`src/rtl/conv_window_sched.sv`:
```
`default_nettype none
// +----------------------------------------------------------------------------+
// | conv_window_sched                                                          |
// | Loads an image into the row-memory bank and streams every 3x3 window out.  |
// | Rev 1.0                                                                    |
// +----------------------------------------------------------------------------+
module conv_window_sched #(
  parameter int DATA_W  = 8,
  parameter int IMG_DIM = 8,
  parameter int KSIZE   = 3
) (
  input  logic                            clk,
  input  logic                            rst_n,
  input  logic                            start,
  input  logic                            pix_valid,
  input  logic [DATA_W-1:0]               pix_data,
  output logic                            pix_ready,
  output logic [IMG_DIM-1:0]              ram_we,
  output logic [$clog2(IMG_DIM)-1:0]      ram_addr,
  output logic [DATA_W-1:0]               ram_din,
  input  logic [IMG_DIM*DATA_W-1:0]       ram_dout,
  output logic                            win_valid,
  output logic [KSIZE*KSIZE*DATA_W-1:0]   win_data,
  output logic [$clog2(IMG_DIM)-1:0]      win_row,
  output logic [$clog2(IMG_DIM)-1:0]      win_col,
  input  logic                            win_ready,
  output logic                            busy,
  output logic                            done
);

  localparam int AW = $clog2(IMG_DIM);
  localparam int KW = $clog2(KSIZE + 1);
  localparam logic [AW-1:0] LAST_POS = AW'(IMG_DIM - KSIZE);
  localparam logic [AW-1:0] LAST_IDX = AW'(IMG_DIM - 1);

  typedef enum logic [2:0] {IDLE, LOAD, RD, OUT, FIN} state_t;

  state_t            state, state_nx;
  logic [AW-1:0]     ld_r, ld_c, wr, wc;
  logic [KW-1:0]     k;
  logic [DATA_W-1:0] win_q   [KSIZE][KSIZE];
  logic [DATA_W-1:0] rows    [IMG_DIM];
  logic [AW-1:0]     row_sel [KSIZE];
  logic              last_pix;

  for (genvar r = 0; r < IMG_DIM; r++) begin : g_rows
    assign rows[r] = ram_dout[r*DATA_W +: DATA_W];
  end

  for (genvar i = 0; i < KSIZE; i++) begin : g_sel
    assign row_sel[i] = wr + AW'(i);
  end

  for (genvar i = 0; i < KSIZE; i++) begin : g_win_i
    for (genvar j = 0; j < KSIZE; j++) begin : g_win_j
      assign win_data[(KSIZE*i+j)*DATA_W +: DATA_W] = win_q[i][j];
    end
  end

  assign last_pix = (ld_r == LAST_IDX) && (ld_c == LAST_IDX);
  assign win_row  = wr;
  assign win_col  = wc;

  always_comb begin
    state_nx  = state;
    pix_ready = 1'b0;
    ram_we    = '0;
    ram_addr  = '0;
    ram_din   = '0;
    win_valid = 1'b0;
    busy      = 1'b1;
    done      = 1'b0;
    case (state)
      IDLE: begin
        busy = 1'b0;
        if (start) state_nx = LOAD;
      end
      LOAD: begin
        pix_ready = 1'b1;
        if (pix_valid) begin
          ram_we   = IMG_DIM'(1) << ld_r;
          ram_addr = ld_c;
          ram_din  = pix_data;
          if (last_pix) state_nx = RD;
        end
      end
      RD: begin
        // Address column k now; its data lands one cycle later.
        if (k < KW'(KSIZE)) ram_addr = wc + AW'(k);
        if (k == KW'(KSIZE)) state_nx = OUT;
      end
      OUT: begin
        win_valid = 1'b1;
        if (win_ready) state_nx = (wc == LAST_POS && wr == LAST_POS) ? FIN : RD;
      end
      FIN: begin
        done     = 1'b1;
        state_nx = IDLE;
      end
      default: state_nx = IDLE;
    endcase
  end

  always_ff @(posedge clk or negedge rst_n) begin
    if (!rst_n) begin
      state <= IDLE;
      ld_r  <= '0;
      ld_c  <= '0;
      wr    <= '0;
      wc    <= '0;
      k     <= '0;
      for (int i = 0; i < KSIZE; i++)
        for (int j = 0; j < KSIZE; j++)
          win_q[i][j] <= '0;
    end else begin
      state <= state_nx;
      case (state)
        IDLE: begin
          if (start) begin
            ld_r <= '0;
            ld_c <= '0;
          end
        end
        LOAD: begin
          if (pix_valid) begin
            ld_c <= (ld_c == LAST_IDX) ? '0 : ld_c + 1'b1;
            if (ld_c == LAST_IDX) ld_r <= ld_r + 1'b1;
            if (last_pix) begin
              wr <= '0;
              wc <= '0;
              k  <= '0;
            end
          end
        end
        RD: begin
          k <= k + 1'b1;
          for (int i = 0; i < KSIZE; i++)
            for (int j = 0; j < KSIZE; j++)
              if (k == KW'(j + 1)) win_q[i][j] <= rows[row_sel[i]];
        end
        OUT: begin
          if (win_ready) begin
            k <= '0;
            if (wc != LAST_POS) begin
              wc <= wc + 1'b1;
            end else if (wr != LAST_POS) begin
              wc <= '0;
              wr <= wr + 1'b1;
            end
          end
        end
        default: ;
      endcase
    end
  end

endmodule
`default_nettype wire

```
`config.mk`:
```
export PLATFORM = ihp-sg13g2
export DESIGN_NAME = conv_window_sched
export DESIGN_NICKNAME = d
export VERILOG_FILES = /design/src/rtl/conv_window_sched.sv
export SDC_FILE = /design/constraint.sdc
export NUM_CORES = 1
export LEC_CHECK = 0
export BUFFER_PORTS_ARGS = -buffer_cell sg13g2_buf_4
export CAP_MARGIN = 20
export CORE_MARGIN = 22
export CORE_UTILIZATION = 48
export CTS_CLUSTER_SIZE = 7
export DETAILED_ROUTE_END_ITERATION = 10
export PLACE_DENSITY = 0.83
export SYNTH_ARGS = -nofsm -noshare
export SYNTH_HDL_FRONTEND = slang
export SYNTH_SLANG_ARGS = --single-unit
```
`constraint.sdc`:
```
create_clock -name clk -period 1 [get_ports clk]
set_clock_uncertainty 0.05 [all_clocks]
set_input_delay 0.2 -clock clk [delete_from_list [all_inputs] [get_ports clk]]
set_output_delay 0.2 -clock clk [all_outputs]
set_load 0.005 [all_outputs]
```
==> flow_summary.ini, run 1 <==
[outcome]
status = finished, violations left
failed_checks = max-fanout violations, negative setup slack

[placement]
place_congestion = 0.623
dp_hpwl_um = 20900
pre_cts_ws_ns = -0.158
port_buffers = 177

[power_and_ir_drop]
ir_worst_vdd_v = 0.00958
p_int_uw = 15700
p_per_area_mw_per_mm2 = 1400
switching_share = 0.245
combinationalPowerShare = 0.443
power_leakage_uw = 0.510
seqPwrFrac = 0.381
p_switching_uw = 5110
pwr-share-clk = 0.176

[detailed_routing]
totalWireLength_um = 27400
drtIter0Drc = 238
vias = 4677
drt_pre_antenna_iters = 4
wl_per_cell_um = 37.6
drcViolationCount = 0
drt-vias-per-instance = 6.42
drtAntennaViolNets = 0

[yosys]
synth.distinct_cells = 35
ys_seq_area_frac = 0.442
ys.warnings.count = 1
yosys-top-cells-count = mux2_1, dfrbpq_1, mux4_1
syn_area_mm2 = 0.00986
syn-num-nets = 495
synth_cells = 418
synth_top_area_frac = 0.442
synth_flop_cell = dfrbpq_1
yosysMostFrequentCell = mux2_1
yosysTopAreaCell = dfrbpq_1
synth.top_cells.by_area = dfrbpq_1, mux2_1, mux4_1
avgSynthCellArea_um2 = 23.6
synth_seq_cells = 89

[worst_setup_path]
crit_type = reg2out
reg2reg_to = win_data[51]
cp_max_fo = 4
r2r_cells = 6
cp.arrival_ns = 1.15
cp-end-kind = primary output
crit_required_ns = 0.75
startpoint_type = flip-flop
r2r_setup_slack_ns = -0.21
reg2reg_from = win_row[0]

[floorplanning]
dieHeight_um = 187
start_util = 0.493
core_mm2 = 0.0200
rows = 37
die_x_um = 187
die_area_mm2 = 0.0351
n_tap_cell = 0
ios = 178

[final_layout]
final_nets = 793
regArea_mm2 = 0.00438
area_growth_pct = 50.4
final_util = 0.741
layout-drive-gt1-share = 0.458
diodes = 0
multi_input_area_mm2 = 0.00471
fillers = 734

[worst_hold_path]
hold_depth = 2
hp-class = in2reg
whs_endpoint = ld_c[1]
holdCritStartpoint = start

[timing]
setup_violations = 113
post-route-period-util = 1.40
rsz0062_at_grt = yes
clock.fmax_ghz = 0.715
slew_viol_final = 0
hold-worst-slack_ns = 0.0276
period_needed_ns = 1.40
hold_viol = 0
worst_pin_slew_ns = 0.226
setup_slack_ns = -0.399
drv_fanout = 1
max-slew-margin-rel = 0.910

[grt]
grt_max_degree = 17
grt_pass1_wl_um = 38200
grt_usage = 0.0982
grt_pass1_vias = 4788
grt_antenna_before_repair = 0
globalRouteOverflowTotal = 0

[flow_run]
drv_cap = 0

[cts]
cts.sinks = 89
cts_tree = built
numCtsBuffers = 17
ctsHoldBuffers = 0
clk_pin_slew_worst_paths_ns = 0.03
clock_path_buffers = 2
clock_latency_ns = 0.29
htreeDepth = 4
clock-root-buffer = buf_8
[sequential cells by signal (all words and copies together), names as in the netlist]
signal,flops
ld_r,3
state,3
win_col,3
k,2
win_data,72
ld_c,3
win_row,3
[stage by stage]
stage	std cells	power (uW)	setup TNS, ns	cell area, um^2
after floorplan	418	12500	-0.880	10000
after global placement	663	15600	-7.75	12800
after detailed placement	663	15800	-10.85	12800
after CTS	720	20300	-17.20	14400
after global routing	729	21700	-21.97	14800
final	729	20800	-19.10	14800
[worst max-delay path, cell delays in order, from the launching register on]
cell,delay [ns]
dfrbpq_2,0.19
buf_1,0.07
nor2_2,0.08
and2_2,0.14
nand4_1,0.16
o21ai_1,0.09
buf_4,0.12
[layer usage]
layer,up-vias,track usage,wire [um]
Metal4,4,0.00101,1170
Metal3,195,0.160,12000
Metal2,2223,0.240,14200
Metal5,-,0,55
Metal1,2255,-,-
[worst max-delay path by stage]
stage / start / end / slack (ns) / cells past startpoint
finish: state[0] / ram_addr[2] / -0.40 / 6
global route: state[0] / ram_addr[2] / -0.46 / 6
CTS: state[0] / ram_din[0] / -0.39 / 5
detailed placement: win_row[0] / win_data[55] / -0.16 / 5
global placement: win_row[0] / win_data[1] / -0.11 / 4
floorplan: state[0] / ram_we[7] / -0.03 / 7
[layout make-up]
class | instances | area share
Clock inverter | 7 | 0.00257
Inverter | 11 | 0.00453
Sequential cell | 89 | 0.295
Clock buffer | 25 | 0.0545
Multi-Input combinational cell | 277 | 0.318
Timing Repair Buffer | 320 | 0.326
[kinds of logic (layout without fill, tap and decap cells)]
kind of cell / after synthesis / count (layout) / share of synthesized area
muxes: 147 / 147 / 0.336
DFF: 89 / 89 / 0.442
AOI/OAI and AO/OA: 41 / 41 / 0.0394
buffers and inverters: 52 / 363 / 0.0944
and+or+nand+nor: 85 / 85 / 0.0821
xor gates and xnor gates: 4 / 4 / 0.00589
[placed cells by master, fill, tap and decap left out, types with 7 or more instances in the layout]
cell / instances
a21oi_1: 7
and2_1: 12
buf_1: 71
buf_16: 31
buf_2: 26
buf_4: 181
buf_8: 36
dfrbpq_1: 78
dfrbpq_2: 11
inv_1: 14
mux2_1: 103
mux2_2: 12
mux4_1: 32
nand2_2: 9
nor2_1: 7
o21ai_1: 26
[power by group through the flow]
| stage | Combinational (uW) | Sequential [uW] | Clock [uW] |
|---|---|---|---|
| floorplan | 4930 | 7600 | 0 |
| global placement | 7730 | 7850 | 0 |
| detailed placement | 7950 | 7890 | 0 |
| CTS | 8700 | 7900 | 3700 |
| global route | 9740 | 8050 | 3870 |
| finish | 9230 | 7930 | 3670 |
[what timing repair did]
action | in CTS | in global routing
resized for setup | 80 | 44
endpoints found under the setup margin | 116 | 117
pin swaps | 21 | 12
setup buffers | 27 | 12
hold endpoints to repair | 0 | 0
No activity file was read; power rests on OpenSTA's default activity.
==> inputs of run 2 (changes only) <==
--- a/config.mk
+++ b/config.mk
@@ -12,6 +12,7 @@
 export CTS_CLUSTER_SIZE = 7
 export DETAILED_ROUTE_END_ITERATION = 10
 export PLACE_DENSITY = 0.83
+export REMOVE_ABC_BUFFERS = 1
 export SYNTH_ARGS = -nofsm -noshare
 export SYNTH_HDL_FRONTEND = slang
 export SYNTH_SLANG_ARGS = --single-unit
==> run 2 against run 1 <==
  * The flow still finishes with violations (max-fanout violations, negative setup slack)
  * Cell area shrank 0.80%
  * Combinational power rose by 1%
  * Clock-buffer cell count fell by 8
  * Sequential share of layout area is 0.21 points higher
  * Wire length down 5.2%
  * Critical path type unchanged
  * Critical endpoint unchanged
  * Largest cell class unchanged
  * Largest power group unchanged
==> flow_summary.ini, run 2 (same netlist as run 1, synthesis figures left out) <==
[worst_setup_path]
worst_path_largest_cell_delay_ns = 0.19
cp-end-kind = primary output
crit_buf_inv = 2
cp_common_cell = buf_4
crit_required_ns = 0.75
cp_max_fo = 7
cp.arrival_ns = 1.18
crit_chain = buf_4 -> nor2_2 -> and2_2 -> nand4_1 -> o21ai_1 -> buf_4
cp_slowest_cell = dfrbpq_2
crit_type = reg2out
path_delay_family = simple AND/OR/NAND/NOR gates
startpoint_type = flip-flop

[timing]
hold-worst-slack_ns = 0.0186
setup_slack_ns = -0.427
hold_viol = 0
period_needed_ns = 1.43
max-slew-margin-rel = 0.904
clock.fmax_ghz = 0.701
worst_pin_slew_ns = 0.241
rsz0062_at_grt = yes
fin_tns_setup_ns = -26.73
slew_viol_final = 0
drv_fanout = 1
post-route-period-util = 1.43
setup_violations = 108

[power_and_ir_drop]
pwr-share-clk = 0.171
switching_share = 0.241
p_int_uw = 15700
p_per_area_mw_per_mm2 = 1410
ir_worst_vdd_v = 0.0134
seqPwrFrac = 0.378
p_switching_uw = 5000
combinationalPowerShare = 0.451
power_leakage_uw = 0.507

[detailed_routing]
drcViolationCount = 0
drtIter0Drc = 254
drtAntennaViolNets = 0
wl_per_cell_um = 35.6
vias = 4522
drt_pre_antenna_iters = 4
totalWireLength_um = 26000
drt-vias-per-instance = 6.19

[final_layout]
diodes = 0
finalNonFillerCells = 731
layout.cells.most_common_list = buf_4, mux2_1, dfrbpq_1, buf_1, buf_8
final_common_cell = buf_4
fillers = 776
area_growth_pct = 49.2
final_nets = 803
layout-drive-gt1-share = 0.457
largest_register_ffs = 72
final_util = 0.735

[grt]
grt_antenna_before_repair = 0
grt_pass1_vias = 4761
grt_pass1_wl_um = 37700
grt_max_degree = 17
globalRouteOverflowTotal = 0
grt_usage = 0.0966

[placement]
port_buffers = 177
place_congestion = 0.622
dp_hpwl_um = 20000
dpl.cell_count = 668

[floorplanning]
dieHeight_um = 187
die_x_um = 187
core_mm2 = 0.0200
die_area_mm2 = 0.0351
n_tap_cell = 0
start_util = 0.493
rows = 37
ios = 178

[worst_hold_path]
hp-class = in2reg

[cts]
ctsHoldBuffers = 0
clock_latency_ns = 0.29
htreeDepth = 4
cts.sinks = 89
cts_tree = built
clock_path_buffers = 2
numCtsBuffers = 17
clock-root-buffer = buf_8
clk_pin_slew_worst_paths_ns = 0.03

[outcome]
status = finished, violations left
failed_checks = max-fanout violations, negative setup slack

[flow_run]
drv_cap = 0
==> run 2: cell types whose count changed in the layout (fill, tap and decap cells not counted), sizes merged <==
| cell | delta |
|---|---|
| buf | +2 |
==> run 2: layout make-up <==
type	instances	area (um^2)	area share
inverters	11	68.9	0.00469
repair buffers	330	4790	0.326
flip-flops and latches	89	4380	0.298
clock buffers	17	749	0.0509
clock inverters	7	38.1	0.00259
multi-input cells	277	4690	0.319
==> run 2: routing by layer <==
metal | GRT usage | routed length (um) | vias to the layer above
Metal5 | 0 | 0 | -
Metal4 | 0.00201 | 551 | 0
Metal3 | 0.152 | 11200 | 101
Metal2 | 0.242 | 14300 | 2164
Metal1 | - | - | 2257
==> run 2: stage by stage <==
step	setup WS [ns]	instance area (um^2)	power, uW
2_1_floorplan	-1.13	8990	11900
3_3_place_gp	-0.183	12900	15700
3_5_place_dp	-0.223	12900	15900
4_1_cts	-0.374	14500	20400
5_1_grt	-0.492	14700	21600
6_report	-0.427	14700	20700
==> run 2: repair_timing <==
| action | in CTS | in global routing |
|---|---|---|
| endpoints found under the setup margin | 116 | 118 |
| pin swaps | 24 | 13 |
| setup buffers | 31 | 15 |
| gates resized for setup | 77 | 22 |
==> run 2: path summary, 6_finish.rpt <==
path,startpoint,to,slack (ns),depth (start not counted)
max,state[0],ram_addr[2],-0.43,6
min,start,ld_c[0],0.02,2
max reg2reg,state[0],win_data[63],-0.30,9
min reg2reg,win_data[21],win_data[21],0.27,1
max in group asynchronous,rst_n,win_data[3],0.48,3
min in group asynchronous,rst_n,ld_c[1],0.08,1
==> run 2: power by group through the flow <==
stage	clock (uW)	sequential [uW]	combinational [uW]
after floorplan	0	8010	3890
after global placement	0	7760	7890
after detailed placement	0	7810	8120
after CTS	3570	7820	9030
after global routing	3730	7970	9860
final	3540	7820	9340
